This run uses the ASAP7 PDK with modified .lib files. The gates' delay, capacitance and power values were changed, so the results differ from those of the original ASAP7. The other PDK files (.lef, .gds, wire RC) are unchanged.

**config.mk**
```make
export PLATFORM = asap7
export DESIGN_NAME = mem_access_unit
export DESIGN_NICKNAME = d
export VERILOG_FILES = /design/src/rtl/mem_access_unit.sv
export SDC_FILE = /design/constraint.sdc
export NUM_CORES = 1
export LEC_CHECK = 0
export ABC_CLOCK_PERIOD_IN_PS = 290
export BUFFER_PORTS_ARGS = -buffer_cell BUFx2_ASAP7_75t_R
export CORE_UTILIZATION = 53
export CORNER = TC
export CTS_CLUSTER_DIAMETER = 30
export DETAILED_ROUTE_END_ITERATION = 6
export GPL_TIMING_DRIVEN = 1
export PLACE_DENSITY = 0.85
export SYNTH_ARGS = -nofsm -noshare
export SYNTH_HDL_FRONTEND = slang
export SYNTH_SLANG_ARGS = --single-unit
export TC_NLDM_LIB_FILES = /design/modified/asap7sc7p5t_AO_RVT_TT_nldm_211120.lib /design/modified/asap7sc7p5t_INVBUF_RVT_TT_nldm_220122.lib /design/modified/asap7sc7p5t_OA_RVT_TT_nldm_211120.lib /design/modified/asap7sc7p5t_SIMPLE_RVT_TT_nldm_211120.lib /design/modified/asap7sc7p5t_SEQ_RVT_TT_nldm_220123.lib
```
**constraint.sdc**
```tcl
# times in ps, capacitances in fF
create_clock -name clk_i -period 290 [get_ports clk_i]
set_input_delay 29 -clock clk_i [delete_from_list [all_inputs] [get_ports clk_i]]
set_output_delay 29 -clock clk_i [all_outputs]
set_load 2 [all_outputs]
```
**src/rtl/mem_access_unit.sv**
```systemverilog
// Data-memory access unit for the MEM stage: issues one bus request per load/store,
// stalls the pipeline until ack or timeout, and formats load data for MEM/WB.
module mem_access_unit #(
  parameter int unsigned TIMEOUT = 255
) (
  input  logic        clk_i,
  input  logic        start_i,
  input  logic        MemRead_i,
  input  logic        MemWrite_i,
  input  logic [2:0]  funct3_i,
  input  logic [31:0] ALUResult_i,
  input  logic [31:0] RS2Data_i,
  input  logic        mem_ack_i,
  input  logic [31:0] mem_rdata_i,
  output logic        mem_req_o,
  output logic        mem_we_o,
  output logic [31:0] mem_addr_o,
  output logic [31:0] mem_wdata_o,
  output logic [3:0]  mem_be_o,
  output logic [31:0] RDData_o,
  output logic        stall_o,
  output logic        misalign_o,
  output logic        timeout_o
);

  localparam int unsigned CNT_W = (TIMEOUT > 1) ? $clog2(TIMEOUT) : 1;

  typedef enum logic [1:0] {IDLE, REQ, DONE} state_t;

  state_t           state, state_nx;
  logic [CNT_W-1:0] count, count_nx;
  logic [2:0]       f3_q, f3_nx;
  logic [1:0]       lane_q, lane_nx;
  logic             req_nx, we_nx, misalign_nx, timeout_nx;
  logic [31:0]      addr_nx, wdata_nx, rd_nx;
  logic [3:0]       be_nx;

  logic             access, is_store, misaligned;
  logic [31:0]      store_data;
  logic [3:0]       lane_be;

  // Load result: lane select by the saved address bits, sign or zero extend.
  function automatic logic [31:0] fmt_load(input logic [2:0] f3, input logic [1:0] lane,
                                           input logic [31:0] w);
    logic [7:0]  b;
    logic [15:0] h;
    case (lane)
      2'd0:    b = w[7:0];
      2'd1:    b = w[15:8];
      2'd2:    b = w[23:16];
      default: b = w[31:24];
    endcase
    h = lane[1] ? w[31:16] : w[15:0];
    case (f3[1:0])
      2'b00:   return f3[2] ? {24'h0, b} : {{24{b[7]}}, b};
      2'b01:   return f3[2] ? {16'h0, h} : {{16{h[15]}}, h};
      default: return w;
    endcase
  endfunction

  assign access   = MemRead_i | MemWrite_i;
  assign is_store = MemWrite_i;

  always_comb begin
    misaligned = 1'b0;
    store_data = RS2Data_i;
    lane_be    = 4'b1111;
    case (funct3_i[1:0])
      2'b00: begin
        store_data = {4{RS2Data_i[7:0]}};
        lane_be    = 4'b0001 << ALUResult_i[1:0];
      end
      2'b01: begin
        misaligned = ALUResult_i[0];
        store_data = {2{RS2Data_i[15:0]}};
        lane_be    = ALUResult_i[1] ? 4'b1100 : 4'b0011;
      end
      default: misaligned = (ALUResult_i[1:0] != 2'b00);
    endcase
  end

  // Combinational stall; forced low while held in reset.
  assign stall_o = start_i & (((state == IDLE) & access & ~misaligned) | (state == REQ));

  always_comb begin
    state_nx    = state;
    count_nx    = count;
    f3_nx       = f3_q;
    lane_nx     = lane_q;
    req_nx      = mem_req_o;
    we_nx       = mem_we_o;
    addr_nx     = mem_addr_o;
    wdata_nx    = mem_wdata_o;
    be_nx       = mem_be_o;
    rd_nx       = RDData_o;
    misalign_nx = 1'b0;
    timeout_nx  = 1'b0;
    case (state)
      IDLE: begin
        if (access) begin
          if (misaligned) begin
            misalign_nx = 1'b1;
            rd_nx       = 32'h0;
            state_nx    = DONE;
          end else begin
            req_nx   = 1'b1;
            we_nx    = is_store;
            addr_nx  = {ALUResult_i[31:2], 2'b00};
            wdata_nx = store_data;
            be_nx    = lane_be;
            f3_nx    = funct3_i;
            lane_nx  = ALUResult_i[1:0];
            count_nx = '0;
            state_nx = REQ;
          end
        end
      end
      REQ: begin
        if (mem_ack_i) begin
          req_nx = 1'b0;
          if (!mem_we_o) rd_nx = fmt_load(f3_q, lane_q, mem_rdata_i);
          state_nx = DONE;
        end else if (count == CNT_W'(TIMEOUT - 1)) begin
          req_nx     = 1'b0;
          rd_nx      = 32'h0;
          timeout_nx = 1'b1;
          state_nx   = DONE;
        end else begin
          count_nx = count + CNT_W'(1);
        end
      end
      // The frozen EX/MEM access is still presented here; leave without reissuing it.
      DONE:    state_nx = IDLE;
      default: state_nx = IDLE;
    endcase
  end

  always_ff @(posedge clk_i) begin
    if (!start_i) begin
      state       <= IDLE;
      count       <= '0;
      f3_q        <= 3'b0;
      lane_q      <= 2'b0;
      mem_req_o   <= 1'b0;
      mem_we_o    <= 1'b0;
      mem_addr_o  <= 32'h0;
      mem_wdata_o <= 32'h0;
      mem_be_o    <= 4'b0;
      RDData_o    <= 32'h0;
      misalign_o  <= 1'b0;
      timeout_o   <= 1'b0;
    end else begin
      state       <= state_nx;
      count       <= count_nx;
      f3_q        <= f3_nx;
      lane_q      <= lane_nx;
      mem_req_o   <= req_nx;
      mem_we_o    <= we_nx;
      mem_addr_o  <= addr_nx;
      mem_wdata_o <= wdata_nx;
      mem_be_o    <= be_nx;
      RDData_o    <= rd_nx;
      misalign_o  <= misalign_nx;
      timeout_o   <= timeout_nx;
    end
  end

endmodule

```
**asap7_excerpts/config.mk**
```make
# From asap7/config.mk (excerpt)
# The design's config.mk overrides what is set with ?=.
export DONT_USE_CELLS          = *x1p*_ASAP7* *xp*_ASAP7*
export DONT_USE_CELLS          += SDF* ICG*
export PLACE_DENSITY ?= 0.60
export MIN_ROUTING_LAYER       ?= M2
export MIN_CLK_ROUTING_LAYER   ?= M4
export MAX_ROUTING_LAYER       ?= M7
```
**asap7_excerpts/tech.lef**
```lef
# From asap7/lef/asap7_tech_1x_201209.lef (excerpt)
LAYER M2
  TYPE ROUTING ;
  DIRECTION HORIZONTAL ;
  WIDTH 0.018 ;
  PITCH 0.045 0.036 ;
END M2
LAYER M3
  TYPE ROUTING ;
  DIRECTION VERTICAL ;
  PITCH 0.036 ;
  WIDTH 0.018 ;
END M3
LAYER M4
  TYPE ROUTING ;
  DIRECTION HORIZONTAL ;
  PITCH 0.048 ;
  WIDTH 0.024 ;
END M4
LAYER M5
  TYPE ROUTING ;
  DIRECTION VERTICAL ;
  PITCH 0.048 ;
  WIDTH 0.024 ;
END M5
LAYER M6
  TYPE ROUTING ;
  DIRECTION HORIZONTAL ;
  PITCH 0.064 ;
  WIDTH 0.032 ;
END M6
LAYER M7
  TYPE ROUTING ;
  DIRECTION VERTICAL ;
  PITCH 0.064 ;
  WIDTH 0.032 ;
  TYPE ROUTING ;
  DIRECTION VERTICAL ;
END M7
# From asap7/lef/asap7sc7p5t_28_R_1x_220121a.lef (excerpt)
SITE asap7sc7p5t
  CLASS CORE ;
  SIZE 0.054 BY 0.270 ;
END asap7sc7p5t
```
**asap7_excerpts/setRC.tcl**
```tcl
# From asap7/setRC.tcl (excerpt)
# Resistance in kohm and capacitance in fF, per um of wire. Final timing uses extracted values instead.
set_layer_rc -layer M2 -resistance 4.62311E-02 -capacitance 1.84542E-01
set_layer_rc -layer M3 -resistance 3.63251E-02 -capacitance 1.53955E-01
set_layer_rc -layer M4 -resistance 2.03083E-02 -capacitance 1.89434E-01
set_layer_rc -layer M5 -resistance 1.93005E-02 -capacitance 1.71593E-01
set_layer_rc -layer M6 -resistance 1.18619E-02 -capacitance 1.76146E-01
set_layer_rc -layer M7 -resistance 1.25311E-02 -capacitance 1.47030E-01
set_wire_rc -signal -resistance 3.23151E-02 -capacitance 1.73323E-01
set_wire_rc -clock -resistance 5.13971E-02 -capacitance 1.44549E-01
```
**asap7_excerpts/modified/cells.lib**
```liberty
/* modified .lib (not the original values) */
/* Excerpt of the modified library that the flow read. Cells: for some kinds of gate, the type with
   the most total area after synthesis of run 1. Some cells of the worst setup path after layout of
   run 1 are included. Some of that path's arcs have their delay table, with only the index points
   near the path's slews and loads. Where several tables fit an arc's edges, the slowest sets its
   delay; tables that set no delay on this path are left out. The other tables are samples, cut to
   their first index points. All files have the units and conditions of the first. Other cells,
   attributes and tables are omitted. */
/* /design/modified/asap7sc7p5t_AO_RVT_TT_nldm_211120.lib (modified) */
library (asap7sc7p5t_AO_RVT_TT_nldm_211120) {
  delay_model : table_lookup;
  capacitive_load_unit (1,ff);
  leakage_power_unit : "1pW";
  time_unit : "1ps";
  voltage_unit : "1V";
  nom_voltage : 0.7;
  lu_table_template (delay_template_7x7_x1) {
    variable_1 : input_net_transition;
    variable_2 : total_output_net_capacitance;
  }
  cell (AO21x1_ASAP7_75t_R) {
    area : 0.08748;
    leakage_power () {
      value : 206.266;
    }
    pin (Y) {
      direction : output;
      function : "(A1 * A2) + (B)";
      timing () {
        related_pin : "A1";
        timing_sense : positive_unate;
        timing_type : combinational;
        cell_rise (delay_template_7x7_x1) {
          index_1 ("5, 10");
          index_2 ("0.72, 1.44, 2.88");
          values ( \
            "12.1165, 14.4947, 18.816", \
            "12.9216, 15.2986, 19.616" \
          );
        }
      }
    }
    pin (A1) {
      direction : input;
      capacitance : 0.550465;
      rise_capacitance : 0.550465;
      fall_capacitance : 0.542004;
    }
    pin (A2) {
      direction : input;
      capacitance : 0.56432;
      rise_capacitance : 0.56432;
      fall_capacitance : 0.563914;
    }
    pin (B) {
      direction : input;
      capacitance : 0.56503;
      rise_capacitance : 0.558865;
      fall_capacitance : 0.56503;
    }
  }
}
/* /design/modified/asap7sc7p5t_INVBUF_RVT_TT_nldm_220122.lib (modified) */
library (asap7sc7p5t_INVBUF_RVT_TT_nldm_211120) {
  lu_table_template (delay_template_7x7_x1) {
    variable_1 : input_net_transition;
    variable_2 : total_output_net_capacitance;
  }
  power_lut_template (power_template_7x7_x1) {
    variable_1 : input_transition_time;
    variable_2 : total_output_net_capacitance;
  }
  cell (BUFx2_ASAP7_75t_R) {
    area : 0.0729;
    leakage_power () {
      value : 199.182;
    }
    pin (Y) {
      direction : output;
      function : "A";
      timing () {
        related_pin : "A";
        timing_sense : positive_unate;
        timing_type : combinational;
        cell_rise (delay_template_7x7_x1) {
          index_1 ("5, 10, 20");
          index_2 ("1.44, 2.88, 5.76");
          values ( \
            "11.4832, 13.7314, 17.7828", \
            "12.6886, 14.8896, 19.0152", \
            "14.8792, 17.0951, 21.1285" \
          );
        }
      }
      internal_power () {
        related_pin : "A";
        rise_power (power_template_7x7_x1) {
          index_1 ("5, 10");
          index_2 ("1.44, 2.88");
          values ( \
            "0.269379, 0.282261", \
            "0.263729, 0.275542" \
          );
        }
      }
    }
    pin (A) {
      direction : input;
      capacitance : 0.667849;
      rise_capacitance : 0.667849;
      fall_capacitance : 0.667787;
    }
  }
  cell (INVx1_ASAP7_75t_R) {
    area : 0.04374;
    leakage_power () {
      value : 119.712;
    }
    pin (Y) {
      direction : output;
      function : "!A";
      timing () {
        related_pin : "A";
        timing_sense : negative_unate;
        timing_type : combinational;
        cell_rise (delay_template_7x7_x1) {
          index_1 ("5, 10, 20");
          index_2 ("0.72, 1.44");
          values ( \
            "7.94322, 11.3174", \
            "10.0043, 13.3583", \
            "13.3322, 17.5589" \
          );
        }
      }
    }
    pin (A) {
      direction : input;
      capacitance : 0.725316;
      rise_capacitance : 0.725316;
      fall_capacitance : 0.724987;
    }
  }
}
/* /design/modified/asap7sc7p5t_OA_RVT_TT_nldm_211120.lib (modified) */
library (asap7sc7p5t_OA_RVT_TT_nldm_211120) {
  lu_table_template (delay_template_7x7_x1) {
    variable_1 : input_net_transition;
    variable_2 : total_output_net_capacitance;
  }
  power_lut_template (power_template_7x7_x1) {
    variable_1 : input_transition_time;
    variable_2 : total_output_net_capacitance;
  }
  cell (OA211x2_ASAP7_75t_R) {
    area : 0.11664;
    leakage_power () {
      value : 166.368;
    }
    pin (Y) {
      direction : output;
      function : "(A1 * B * C) + (A2 * B * C)";
      timing () {
        related_pin : "B";
        timing_sense : positive_unate;
        timing_type : combinational;
        when : "(A1 * !A2 * C)";
        cell_rise (delay_template_7x7_x1) {
          index_1 ("20, 40, 80");
          index_2 ("1.44, 2.88");
          values ( \
            "21.0805, 23.9371", \
            "24.3399, 27.1438", \
            "28.9292, 31.8753" \
          );
        }
      }
      internal_power () {
        related_pin : "C";
        when : "(!A1 * A2 * B)";
        rise_power (power_template_7x7_x1) {
          index_1 ("5, 10");
          index_2 ("1.44, 2.88");
          values ( \
            "0.167855, 0.173368", \
            "0.166097, 0.171735" \
          );
        }
      }
    }
    pin (A1) {
      direction : input;
      capacitance : 0.458806;
      rise_capacitance : 0.454136;
      fall_capacitance : 0.458806;
    }
    pin (A2) {
      direction : input;
      capacitance : 0.485894;
      rise_capacitance : 0.485652;
      fall_capacitance : 0.485894;
    }
    pin (B) {
      direction : input;
      capacitance : 0.370183;
      rise_capacitance : 0.370183;
      fall_capacitance : 0.364296;
    }
    pin (C) {
      direction : input;
      capacitance : 0.380187;
      rise_capacitance : 0.380187;
      fall_capacitance : 0.372105;
    }
  }
  cell (OA21x2_ASAP7_75t_R) {
    area : 0.10206;
    pin (Y) {
      direction : output;
      function : "(A1 * B) + (A2 * B)";
      timing () {
        related_pin : "A1";
        timing_sense : positive_unate;
        timing_type : combinational;
        cell_rise (delay_template_7x7_x1) {
          index_1 ("40, 80");
          index_2 ("1.44, 2.88, 5.76");
          values ( \
            "21.6803, 24.2318, 28.6267", \
            "26.9733, 29.5934, 34.0341" \
          );
        }
      }
    }
    pin (A1) {
      direction : input;
      capacitance : 0.521403;
      rise_capacitance : 0.514316;
      fall_capacitance : 0.521403;
    }
    pin (A2) {
      direction : input;
      capacitance : 0.549798;
      rise_capacitance : 0.548889;
      fall_capacitance : 0.549798;
    }
    pin (B) {
      direction : input;
      capacitance : 0.538295;
      rise_capacitance : 0.538295;
      fall_capacitance : 0.531204;
    }
  }
}
/* /design/modified/asap7sc7p5t_SIMPLE_RVT_TT_nldm_211120.lib (modified) */
library (asap7sc7p5t_SIMPLE_RVT_TT_nldm_211120) {
  lu_table_template (delay_template_7x7_x1) {
    variable_1 : input_net_transition;
    variable_2 : total_output_net_capacitance;
  }
  cell (AND2x2_ASAP7_75t_R) {
    area : 0.08748;
    leakage_power () {
      value : 169.258;
    }
    pin (Y) {
      direction : output;
      function : "(A * B)";
    }
    pin (A) {
      direction : input;
      capacitance : 0.425327;
      rise_capacitance : 0.425327;
      fall_capacitance : 0.413691;
    }
    pin (B) {
      direction : input;
      capacitance : 0.463163;
      rise_capacitance : 0.462902;
      fall_capacitance : 0.463163;
    }
  }
  cell (AND3x1_ASAP7_75t_R) {
    area : 0.08748;
    pin (Y) {
      direction : output;
      function : "(A * B * C)";
      timing () {
        related_pin : "C";
        timing_sense : positive_unate;
        timing_type : combinational;
        cell_rise (delay_template_7x7_x1) {
          index_1 ("5, 10, 20");
          index_2 ("2.88, 5.76, 11.52, 23.04");
          values ( \
            "30.5027, 41.2448, 62.0524, 103.389", \
            "31.3839, 42.1349, 62.9453, 104.295", \
            "32.9546, 43.6998, 64.5053, 105.85" \
          );
        }
      }
    }
    pin (A) {
      direction : input;
      capacitance : 0.518984;
      rise_capacitance : 0.51841;
      fall_capacitance : 0.518984;
    }
    pin (B) {
      direction : input;
      capacitance : 0.486653;
      rise_capacitance : 0.486653;
      fall_capacitance : 0.476169;
    }
    pin (C) {
      direction : input;
      capacitance : 0.486015;
      rise_capacitance : 0.486015;
      fall_capacitance : 0.474564;
    }
  }
  cell (NAND2x1_ASAP7_75t_R) {
    area : 0.08748;
    leakage_power () {
      value : 147.802;
    }
    pin (Y) {
      direction : output;
      function : "(!A) + (!B)";
      timing () {
        related_pin : "A";
        timing_sense : negative_unate;
        timing_type : combinational;
        cell_rise (delay_template_7x7_x1) {
          index_1 ("5, 10, 20");
          index_2 ("0.72, 1.44");
          values ( \
            "10.3771, 13.3413", \
            "12.0925, 15.154", \
            "15.7507, 18.7545" \
          );
        }
      }
    }
    pin (A) {
      direction : input;
      capacitance : 1.02979;
      rise_capacitance : 1.02979;
      fall_capacitance : 0.99213;
    }
    pin (B) {
      direction : input;
      capacitance : 1.02994;
      rise_capacitance : 1.0284;
      fall_capacitance : 1.02994;
    }
  }
  cell (NOR2x1_ASAP7_75t_R) {
    area : 0.08748;
    leakage_power () {
      value : 105.04;
    }
    pin (Y) {
      direction : output;
      function : "(!A * !B)";
      timing () {
        related_pin : "A";
        timing_sense : negative_unate;
        timing_type : combinational;
        cell_rise (delay_template_7x7_x1) {
          index_1 ("5, 10, 20");
          index_2 ("0.72, 1.44");
          values ( \
            "9.21118, 11.9957", \
            "10.7035, 13.51", \
            "13.0728, 16.1957" \
          );
        }
      }
    }
    pin (A) {
      direction : input;
      capacitance : 1.1015;
      rise_capacitance : 1.06012;
      fall_capacitance : 1.1015;
    }
    pin (B) {
      direction : input;
      capacitance : 1.1189;
      rise_capacitance : 1.1189;
      fall_capacitance : 1.11618;
    }
  }
  cell (OR2x2_ASAP7_75t_R) {
    area : 0.08748;
    leakage_power () {
      value : 316.892;
    }
    pin (Y) {
      direction : output;
      function : "(A) + (B)";
      timing () {
        related_pin : "A";
        timing_sense : positive_unate;
        timing_type : combinational;
        cell_rise (delay_template_7x7_x1) {
          index_1 ("5, 10");
          index_2 ("1.44, 2.88, 5.76");
          values ( \
            "15.8866, 18.7834, 23.9654", \
            "17.4014, 20.3119, 25.4963" \
          );
        }
      }
    }
    pin (A) {
      direction : input;
      capacitance : 0.532053;
      rise_capacitance : 0.520231;
      fall_capacitance : 0.532053;
    }
    pin (B) {
      direction : input;
      capacitance : 0.546802;
      rise_capacitance : 0.546802;
      fall_capacitance : 0.545537;
    }
  }
  cell (TIELOx1_ASAP7_75t_R) {
    area : 0.04374;
    leakage_power () {
      value : 1.92048;
    }
    pin (L) {
      direction : output;
      function : "0";
    }
  }
  cell (XOR2x2_ASAP7_75t_R) {
    area : 0.16038;
    leakage_power () {
      value : 500.127;
    }
    pin (Y) {
      direction : output;
      function : "(A * !B) + (!A * B)";
      timing () {
        related_pin : "A";
        timing_sense : positive_unate;
        timing_type : combinational;
        when : "!B";
        cell_rise (delay_template_7x7_x1) {
          index_1 ("5, 10");
          index_2 ("1.44, 2.88");
          values ( \
            "18.5898, 21.7426", \
            "19.5633, 22.7139" \
          );
        }
      }
    }
    pin (A) {
      direction : input;
      capacitance : 0.939254;
      rise_capacitance : 0.85593;
      fall_capacitance : 0.939254;
    }
    pin (B) {
      direction : input;
      capacitance : 0.991472;
      rise_capacitance : 0.991472;
      fall_capacitance : 0.983624;
    }
  }
}
/* /design/modified/asap7sc7p5t_SEQ_RVT_TT_nldm_220123.lib (modified) */
library (asap7sc7p5t_SEQ_RVT_TT_nldm_220123) {
  lu_table_template (delay_template_7x7) {
    variable_1 : input_net_transition;
    variable_2 : total_output_net_capacitance;
  }
  power_lut_template (passive_power_template_7x1) {
    variable_1 : input_transition_time;
  }
  cell (DFFHQNx1_ASAP7_75t_R) {
    area : 0.2916;
    leakage_power () {
      value : 259.603;
    }
    pin (QN) {
      direction : output;
      function : "IQN";
      timing () {
        related_pin : "CLK";
        timing_sense : non_unate;
        timing_type : rising_edge;
        cell_rise (delay_template_7x7) {
          index_1 ("5, 10, 20");
          index_2 ("5.76, 11.52");
          values ( \
            "60.5921, 80.2089", \
            "62.0289, 81.6458", \
            "64.7346, 84.3512" \
          );
        }
      }
    }
    pin (CLK) {
      direction : input;
      capacitance : 0.41302;
      rise_capacitance : 0.412786;
      fall_capacitance : 0.41302;
      internal_power () {
        when : "(!D * !QN)";
        fall_power (passive_power_template_7x1) {
          index_1 ("5, 10, 20");
          values ( \
            "0.872232, 0.867016, 0.858049" \
          );
        }
      }
    }
    pin (D) {
      direction : input;
      capacitance : 0.486175;
      rise_capacitance : 0.486175;
      fall_capacitance : 0.483464;
    }
    ff (IQN,IQNN) {
      clocked_on : "CLK";
      next_state : "!D";
    }
  }
}
```
# results with the modified .lib
* Cells and area after synthesis of run 1, for the excerpt's cell types
** Instances and area
- DFFHQNx1 :: number 117, area 34.117 um^2
- BUFx2 :: number 119, area 8.675 um^2
- OA211x2 :: number 74, area 8.631 um^2
- OR2x2 :: number 67, area 5.861 um^2
- INVx1 :: number 117, area 5.118 um^2
- AO21x1 :: number 44, area 3.849 um^2
- AND2x2 :: number 35, area 3.062 um^2
- OA21x2 :: number 22, area 2.245 um^2
- AND3x1 :: number 25, area 2.187 um^2
- NAND2x1 :: number 11, area 0.962 um^2
- NOR2x1 :: number 8, area 0.700 um^2
- XOR2x2 :: number 4, area 0.642 um^2
- TIELOx1 :: number 1, area 0.044 um^2
- types not in the excerpt (14) :: number 98, area 11.926 um^2
- total :: number 742, area 88.019 um^2

* Slew, load and delay along the final worst setup path of run 1
Extracted parasitics: loads include the wires, and delays are computed at the effective capacitance, not at the whole load.
** Launch
- Path type :: reg-to-output
- Clock arrival at the launching flip-flop :: 56.7 ps
** Arc by arc
- DFFHQNx1 :: timing arc CLK to QN, edge in and out rise to rise, wire delay to the input 0.0 ps, input transition 8.6 ps, fanout 9, load capacitance 6.28 fF, arc delay 63.0 ps
- OA211x2 :: timing arc B to Y, edge in and out rise to rise, wire delay to the input 0.5 ps, input transition 55.7 ps, fanout 1, load capacitance 0.64 fF, arc delay 24.6 ps
- AND3x1 :: timing arc C to Y, edge in and out rise to rise, wire delay to the input 0.1 ps, input transition 8.0 ps, fanout 8, load capacitance 7.18 fF, arc delay 46.4 ps
- OA21x2 :: timing arc A1 to Y, edge in and out rise to rise, wire delay to the input 0.5 ps, input transition 64.2 ps, fanout 1, load capacitance 0.68 fF, arc delay 23.5 ps
- BUFx2 :: timing arc A to Y, edge in and out rise to rise, wire delay to the input 0.0 ps, input transition 7.2 ps, fanout 1, load capacitance 2.29 fF, arc delay 13.2 ps
** At the end point
- Arrival time :: 228.8 ps
- Required time :: 261.0 ps
- Path slack :: 32.2 ps

# results with the modified .lib
==> results of run 1 <==
## worst max-delay path: cells and delay by family, from the launching register on
kind,cells,cell delay [ps]
flip-flops,1,63
AO/OA/AOI/OAI,2,48
AND/OR/NAND/NOR,1,46
buffers and inverters,1,13
## area by class of cell
cell class              instances  share of cell area (%)
multi-input cells             386                    36.8
flip-flops and latches        117                    31.6
repair buffers                284                    19.5
inverters                     117                    4.74
clock buffers                  29                    4.57
well taps                      94                    2.54
clock inverters                 2                   0.148
tie cells                       2                  0.0810
## synth_stat cells (all sizes together)
master,count
OA21,22
OR3,12
NOR3,1
DFFHQN,117
AO21,44
OA222,2
XOR2,4
BUF,121
NOR2,8
INV,117
OR4,9
AND3,25
AO22,13
AO222,6
TIELO,1
OA211,74
AND4,5
AO32,33
AND2,35
OR5,2
OAI21,2
AO221,8
NAND2,11
AOI21,2
AOI211,1
OR2,67
## power groups by stage
stage          logic, µW  registers (µW)  clock network [µW]
3_5_place_dp         405             855                   0
4_1_cts              421             841                 720
6_report             431             841                 716
3_3_place_gp         403             854                   0
2_1_floorplan        345             854                   0
5_1_grt              446             842                 736
## flip-flops by register name (all words and copies together), names as in the netlist
signal / cells
f3_q: 3
count: 8
RDData_o: 32
timeout_o: 1
mem_be_o: 4
lane_q: 2
misalign_o: 1
mem_wdata_o: 32
mem_req_o: 1
mem_addr_o: 30
mem_we_o: 1
state: 2
## per-layer routing
| metal | track usage, % | share of wire, % | up-vias |
|---|---|---|---|
| M1 | - | - | 2834 |
| M2 | 22.9 | 34 | 3634 |
| M3 | 20.1 | 47 | 598 |
| M4 | 5.82 | 14 | 154 |
| M5 | 4.70 | 6.0 | 0 |
| M6 | 0 | 0 | 0 |
| M7 | 0 | 0 | - |
## final timing paths
kind	start	end	slack (ps)	cells past startpoint
max	state[0]$_SDFFE_PN0P_	stall_o	32	4
min	ALUResult_i[28]	mem_addr_o[28]$_SDFFE_PN0P_	3	3
max reg2reg	state[1]$_SDFFE_PN0P_	count[5]$_SDFFE_PN0P_	42	5
min reg2reg	RDData_o[13]$_SDFFE_PN0P_	RDData_o[13]$_SDFFE_PN0P_	53	2
## stage by stage
stage | instances | instance area [µm²] | setup slack, ps
3_5_place_dp | 934 | 98.1 | 41.9
4_1_cts | 1008 | 106 | 31.5
6_report | 1031 | 108 | 32.2
3_3_place_gp | 934 | 98.1 | 46.6
2_1_floorplan | 743 | 88.1 | 53.7
5_1_grt | 1031 | 108 | 23.8
## kinds of logic (layout without fill, tap and decap cells)
logic type | after synthesis | in the layout | synth area share [%]
flip-flops | 117 | 117 | 38.8
XOR/XNOR | 4 | 4 | 0.729
other | 1 | 2 | 0.0497
AND/OR/NAND/NOR | 175 | 175 | 17.8
buffers and inverters | 238 | 432 | 16.0
AO/OA/AOI/OAI | 207 | 207 | 26.7
## what timing repair did
action,4_1_cts,5_1_grt
setup endpoints to repair,0,0
endpoints found under the hold margin,43,23
hold buffers,43,23
resized for setup,0,0
setup buffers,0,0
==> results.ini, run 1 <==
[power_and_ir_drop]
p_total_uw = 1990
p_int_uw = 1610
p_clk_share_pct = 36.0
p_per_area_mw_per_mm2 = 18400
comb_power_share_pct = 21.7
switching_share_pct = 19.2
pwr-share-seq_pct = 42.3
power.switching_uw = 382
vdd_drop_max_mv = 6.67
leakage_uw = 0.142

[min_path]
min_path_type = in2reg

[layout]
regArea_um2 = 34.1
n_fill_cell = 809
area_growth_pct = 22.8
multi_input_area_um2 = 39.8
fin_util_pct = 66.3
drive_gt1_share_pct = 56.0
fin_nets = 1029
final_common_cell = BUFx2
layout_common_cells = BUFx2, DFFHQNx1, INVx1
num_antenna_cells = 0

[synthesis]
seq_area_frac_synth_pct = 38.8
synth_area_leader_cell = DFFHQNx1
synth_cell_types = 27
synth_top_area_share_pct = 38.8
avgSynthCellArea_um2 = 0.119
synth_cells = 742
synth_seq_cells = 117
yosysWarnings = 1
netlist_area_um2 = 88.0
synthTopCellsByArea = DFFHQNx1, BUFx2, OA211x2, OR2x2, INVx1

[timing]
worstMarginPinSlew_ps = 108
slew_viol_final = 0
rsz0062_at_grt = false
skew_ps = 4.59
setup_viol = 0
fmax_mhz = 3880
hold_viol_final = 0
holdWs_ps = 3.15
fin_crit_ps = 258
post-route-period-util_pct = 88.9
max_slew_margin_pct = 66.2
setup_tns_ps = 0

[clock_network]
cts.sinks = 117
cts.reportedPaths.clkPinSlew_ps = 9
cts_max_level = 4
cts-root-buf = BUFx4
cts_tree = done
cts_made_buffers = 17
clock_latency_ps = 58
cts.path.max_buffers = 2

[detailed_routing]
wl_m4_um = 281
drt-total-wl_um = 2080
remaining_drc_errors = 0
wl_m3_um = 968
routedWlPerCell_um = 2.01
first_iter_violations = 205
ant_nets = 0
drt-pass1-iter-count = 4
m2_length_um = 702
vias = 7220
vias_per_cell = 7.00

[placed_design]
io_buffers = 206
place_congestion = 0.560
place_hpwl_um = 1440

[worst_setup_path]
crit_fanout = 9
path_cells = OA211x2 > AND3x1 > OA21x2 > BUFx2
start_kind = flop
critical_path_arrival_ps = 229
crit_type = reg2out
crit_required_ps = 261
endpoint_kind = primary output
cpMaxStageDelayCell = DFFHQNx1
cpPeakStageDelay_ps = 63

[global_routing]
grt_overflow_total = 0
grt_pass1_wl_um = 3140
grt_pass1_vias = 6592
grt_usage_pct = 10.9
grt_max_degree = 80

[floorplanning]
die_area_um2 = 222
die_y_um = 14.9
fp.coreArea_um2 = 163
die_w_um = 14.9
row_count = 47
pin_count = 209
initial_utilization_pct = 54.0

[job]
cap_viol_max_count = 0

[status]
outcome = completed

No activity file was read; power rests on OpenSTA's default activity.
==> inputs of run 2 (changes only) <==
Settings changed: CORE_UTILIZATION 53 to 39, PLACE_DENSITY 0.85 to 0.67, TNS_END_PERCENT from default to 20.
# results with the modified .lib
==> results.ini, run 2 (synthesized netlist as in run 1, its figures left out) <==
[layout]
final_cell_area_um2 = 110
area_growth_pct = 24.6
n_fill_cell = 1144
drive_gt1_share_pct = 56.7
num_antenna_cells = 0
top_regs = RDData_o (32), mem_wdata_o (32), mem_addr_o (30)
layout_common_cells = BUFx2, INVx1, DFFHQNx1
fin_nets = 1040
final_common_cell = BUFx2

[placed_design]
pre_cts_slack_ps = 44.0
place_congestion = 0.583
place_hpwl_um = 1510
io_buffers = 206
place_area_um2 = 98.7

[min_path]
min_from = ALUResult_i[26]
min_to = mem_addr_o[26]$_SDFFE_PN0P_
min_path_type = in2reg
min_path_cells = 3

[timing]
setup_viol = 0
fmax_mhz = 3700
skew_ps = 4.58
setup_ws_ps = 19.8
hold_viol_final = 0
setup_tns_ps = 0
fin_crit_ps = 270
rsz0062_at_grt = false
post-route-period-util_pct = 93.2
worstMarginPinSlew_ps = 150
slew_viol_final = 0
max_slew_margin_pct = 53.2

[floorplanning]
die_y_um = 17.0
die_area_um2 = 290
initial_utilization_pct = 39.6
die_w_um = 17.0
pin_count = 209
fp.coreArea_um2 = 222
row_count = 55

[clock_network]
cts_tree = done
cts-root-buf = BUFx4
cts.reportedPaths.clkPinSlew_ps = 9
cts.path.max_buffers = 2
cts_made_buffers = 17
cts_setup_buffers = 0
cts_max_level = 4
clock_latency_ps = 58
cts.sinks = 117

[detailed_routing]
drt-total-wl_um = 2140
ant_nets = 0
drt-pass1-iter-count = 5
vias = 7153
remaining_drc_errors = 0
vias_per_cell = 6.75
first_iter_violations = 225
routedWlPerCell_um = 2.02

[worst_setup_path]
endpoint_kind = primary output
r2r_start = count[1]$_SDFFE_PN0P_
crit_fanout = 51
rrSetupSlack_ps = 40
reg2regPathDepth = 6
r2r-end = RDData_o[14]$_SDFFE_PN0P_
start_kind = flop
critical_path_arrival_ps = 241
crit_type = reg2out
crit_required_ps = 261

[status]
outcome = completed

[power_and_ir_drop]
power.switching_uw = 418
leakage_uw = 0.145
comb_power_share_pct = 21.2
p_clk_share_pct = 37.8
p_total_uw = 2050
vdd_drop_max_mv = 7.31
pwr-share-seq_pct = 41.0
p_int_uw = 1630
switching_share_pct = 20.4
p_per_area_mw_per_mm2 = 18700

[global_routing]
grt_pass1_wl_um = 3260
grt_usage_pct = 8.86
grt_max_degree = 83
grt_overflow_total = 0
grt_pass1_vias = 6566

[job]
cap_viol_max_count = 0

## run 2: worst max-delay path by stage
stage | from | endpoint | slack [ps] | depth (start not counted)
2_1_floorplan | state[1]$_SDFFE_PN0P_ | count[5]$_SDFFE_PN0P_ | 54 | 5
3_5_place_dp | state[1]$_SDFFE_PN0P_ | count[5]$_SDFFE_PN0P_ | 44 | 5
3_3_place_gp | count[1]$_SDFFE_PN0P_ | RDData_o[3]$_SDFFE_PN0P_ | 46 | 6
5_1_grt | state[1]$_SDFFE_PN0P_ | stall_o | 6 | 5
4_1_cts | state[0]$_SDFFE_PN0P_ | stall_o | 4 | 5
6_report | state[1]$_SDFFE_PN0P_ | stall_o | 20 | 5
## run 2: power by group through the flow
stage,sequential [µW],combinational (µW),clock [µW]
after global placement,855,408,0
after floorplan,854,345,0
after global routing,840,452,797
final,839,435,773
after CTS,839,432,778
after detailed placement,855,408,0
## run 2: routing by layer
layer  vias up  routed length (µm)  track usage (%)
M1        2857                   -                -
M2        3623                 819             20.3
M3         519                 979             16.2
M4         150                 216             3.79
M5           4                 121             3.36
M6           0                   1                0
M7           -                   0                0
## run 2: timing repair
action	in CTS	in global routing
gates resized for setup	0	1
endpoints found under the setup margin	0	1
hold buffers	68	7
hold endpoints to repair	42	7
## run 2: critical path, cell delays in order (launching register included)
cell      delay (ps)
DFFHQNx1          60
OA211x2           23
AND3x1            26
BUFx3             32
OA21x2            26
BUFx2             14
## run 2: through the flow
step	instances	utilization (%)	hold WS (ps)
2_1_floorplan	743	-	39.6
3_3_place_gp	952	44.4	51.1
3_5_place_dp	952	44.4	51.2
4_1_cts	1052	49.2	0.118
5_1_grt	1059	49.4	0.0533
6_report	1059	49.4	2.75
## run 2: cell type report
cell class / instances / area (µm²) / area share (%)
flip-flops and latches: 117 / 34.1 / 31.1
repair buffers: 295 / 21.8 / 19.9
multi-input cells: 386 / 39.8 / 36.3
clock inverters: 9 / 0.802 / 0.731
well taps: 110 / 3.21 / 2.92
tie cells: 2 / 0.0875 / 0.0797
clock buffers: 23 / 4.77 / 4.35
inverters: 117 / 5.12 / 4.66
==> inputs of run 3 (changes only) <==
Settings changed: ABC_AREA from default to 1, CORE_ASPECT_RATIO from default to 0.8, PLACE_DENSITY 0.67 to 0.66.
# results with the modified .lib
==> results.ini, run 3 <==
[status]
outcome = completed

[timing]
hold_viol_final = 0
worstMarginPinSlew_ps = 121
fin_crit_ps = 281
fmax_mhz = 3560
slew_viol_final = 0
setup_tns_ps = 0
rsz0062_at_grt = false
post-route-period-util_pct = 96.8
skew_ps = 3.76
setup_viol = 0
setup_ws_ps = 9.32
max_slew_margin_pct = 62.3

[worst_setup_path]
crit_start = state[1]$_SDFFE_PN0P_
crit_type = reg2reg
start_kind = flop
critical_path_arrival_ps = 328
crit_required_ps = 337
r2r_start = state[1]$_SDFFE_PN0P_
endpoint_kind = flop
crit_fanout = 79

[detailed_routing]
drt-total-wl_um = 2400
ant_nets = 0
first_iter_violations = 157
vias_per_cell = 6.63
routedWlPerCell_um = 2.06
vias = 7717
remaining_drc_errors = 0
drt-pass1-iter-count = 4

[power_and_ir_drop]
p_per_area_mw_per_mm2 = 17100
leakage_uw = 0.153
vdd_drop_max_mv = 6.51

[placed_design]
place_area_um2 = 111
pre_cts_slack_ps = 34.5
dp_cells = 1082
place_hpwl_um = 1760
io_buffers = 206
place_congestion = 0.603

[floorplanning]
die_w_um = 19.6
fp.coreArea_um2 = 241
initial_utilization_pct = 39.9
pin_count = 209
die_y_um = 16.0
row_count = 51
die_area_um2 = 314

[layout]
fin_nets = 1153
final_cell_area_um2 = 121
top_regs = RDData_o (32), mem_wdata_o (32), mem_addr_o (30)
final_common_cell = BUFx2
layout_common_cells = BUFx2, INVx1, OA21x2
area_growth_pct = 25.4
stdcell_count = 1164
multi_input_area_um2 = 51.0
regArea_um2 = 34.1
num_antenna_cells = 0
fin_util_pct = 50.0
drive_gt1_share_pct = 45.8
n_fill_cell = 1315

[clock_network]
cts_max_level = 4
cts.path.max_buffers = 2
cts.reportedPaths.clkPinSlew_ps = 10
cts_made_buffers = 17
cts.sinks = 117
cts_tree = done
cts-root-buf = BUFx4
clock_latency_ps = 58

[min_path]
min_path_type = in2reg
min_from = funct3_i[2]

[synthesis]
synthFlopType = DFFHQNx1
synth_area_leader_cell = DFFHQNx1
yosys-top-cells-count = INVx1, OA21x2, DFFHQNx1, NAND2x1, AOI21x1
yosysMostFrequentCell = INVx1
async_flop_share_pct = 0
synth_cells = 816
avgSynthCellArea_um2 = 0.118
netlist_area_um2 = 96.1
yosysWarnings = 1
synthTopCellsByArea = DFFHQNx1, OA21x2, AOI21x1, NAND2x1, INVx1
synth_top_area_share_pct = 35.5
seq_area_frac_synth_pct = 35.5
synth_seq_cells = 117
synth_cell_types = 31

[global_routing]
grt_pass1_wl_um = 3660
grt_overflow_total = 0
grt_max_degree = 80
grt_usage_pct = 9.16
grt_pass1_vias = 6987

[job]
cap_viol_max_count = 0

==> run 3: changes by cell type in the layout (fill, tap and decap cells not counted), moves of 11 or more <==
cell	before	now
AOI21x1	2	83
INVx1	117	136
OR3x1	12	1
NAND2x1	11	87
OR2x2	67	2
BUFx2	281	255
AO22x1	13	0
OA21x2	22	128
OA211x2	74	2
OAI21x1	2	43
AO32x1	33	0
==> run 3: critical path, stage by stage (launching register included) <==
cell and delay, ps:
DFFHQNx1 56, NAND2x1 29, AOI21x1 22, NAND2x2 29
BUFx3 20, BUFx6f 23, AND2x4 33, INVx1 16
AOI21x1 10, OA21x2 14
==> run 3: kinds of logic (layout without fill, tap and decap cells) <==
| family | Yosys count | in the layout | synth area share [%] |
|---|---|---|---|
| compound gates | 332 | 332 | 37.6 |
| flops | 117 | 117 | 35.5 |
| buf+inv | 202 | 447 | 11.4 |
| simple gates | 162 | 162 | 15.1 |
| other cells | 1 | 2 | 0.0455 |
| xor+xnor | 2 | 2 | 0.334 |
==> run 3: area by class of cell <==
type / instances / area share, %
clock buffers: 23 / 3.99
clock inverters: 9 / 0.689
inverters: 144 / 5.37
multi-input cells: 496 / 42.3
flip-flops and latches: 117 / 28.3
well taps: 102 / 2.47
tie cells: 2 / 0.0726
repair buffers: 270 / 16.8
repair inverters: 1 / 0.0726
==> run 3: power by group <==
part | internal (µW) | total (µW) | switching (µW)
clock network | 553 | 792 | 238
logic | 214 | 433 | 219
registers | 822 | 842 | 19.3
==> run 3: path summary, 6_finish.rpt <==
kind                           endpoint  cells after the start  slack (ps)
setup / recovery  count[3]$_SDFFE_PN0P_                      9           9
hold / removal     f3_q[2]$_SDFFE_PN0P_                      3           3
setup reg to reg  count[3]$_SDFFE_PN0P_                      9           9
hold reg to reg   count[4]$_SDFFE_PN0P_                      1          43
==> run 3: per-layer routing <==
layer,vias to the layer above,wire length [µm],global-route usage [%]
M5,0,176,4.50
M1,3118,-,-
M3,459,1000,15.6
M7,-,0,0
M2,3964,1020,22.6
M4,176,197,2.62
M6,0,0,0
==> run 3: repair_timing <==
item                       CTS  global route
hold buffers                47             1
setup endpoints to repair    1             0
setup buffers                1             0
resized for setup            2             0
hold endpoints to repair    47             1
==> run 3: stage by stage <==
step,hold WS [ps],total power [µW]
global placement,43.1,1270
CTS,0.260,2080
global route,0.760,2110
detailed placement,43.1,1270
finish,2.91,2070
floorplan,41.4,1170
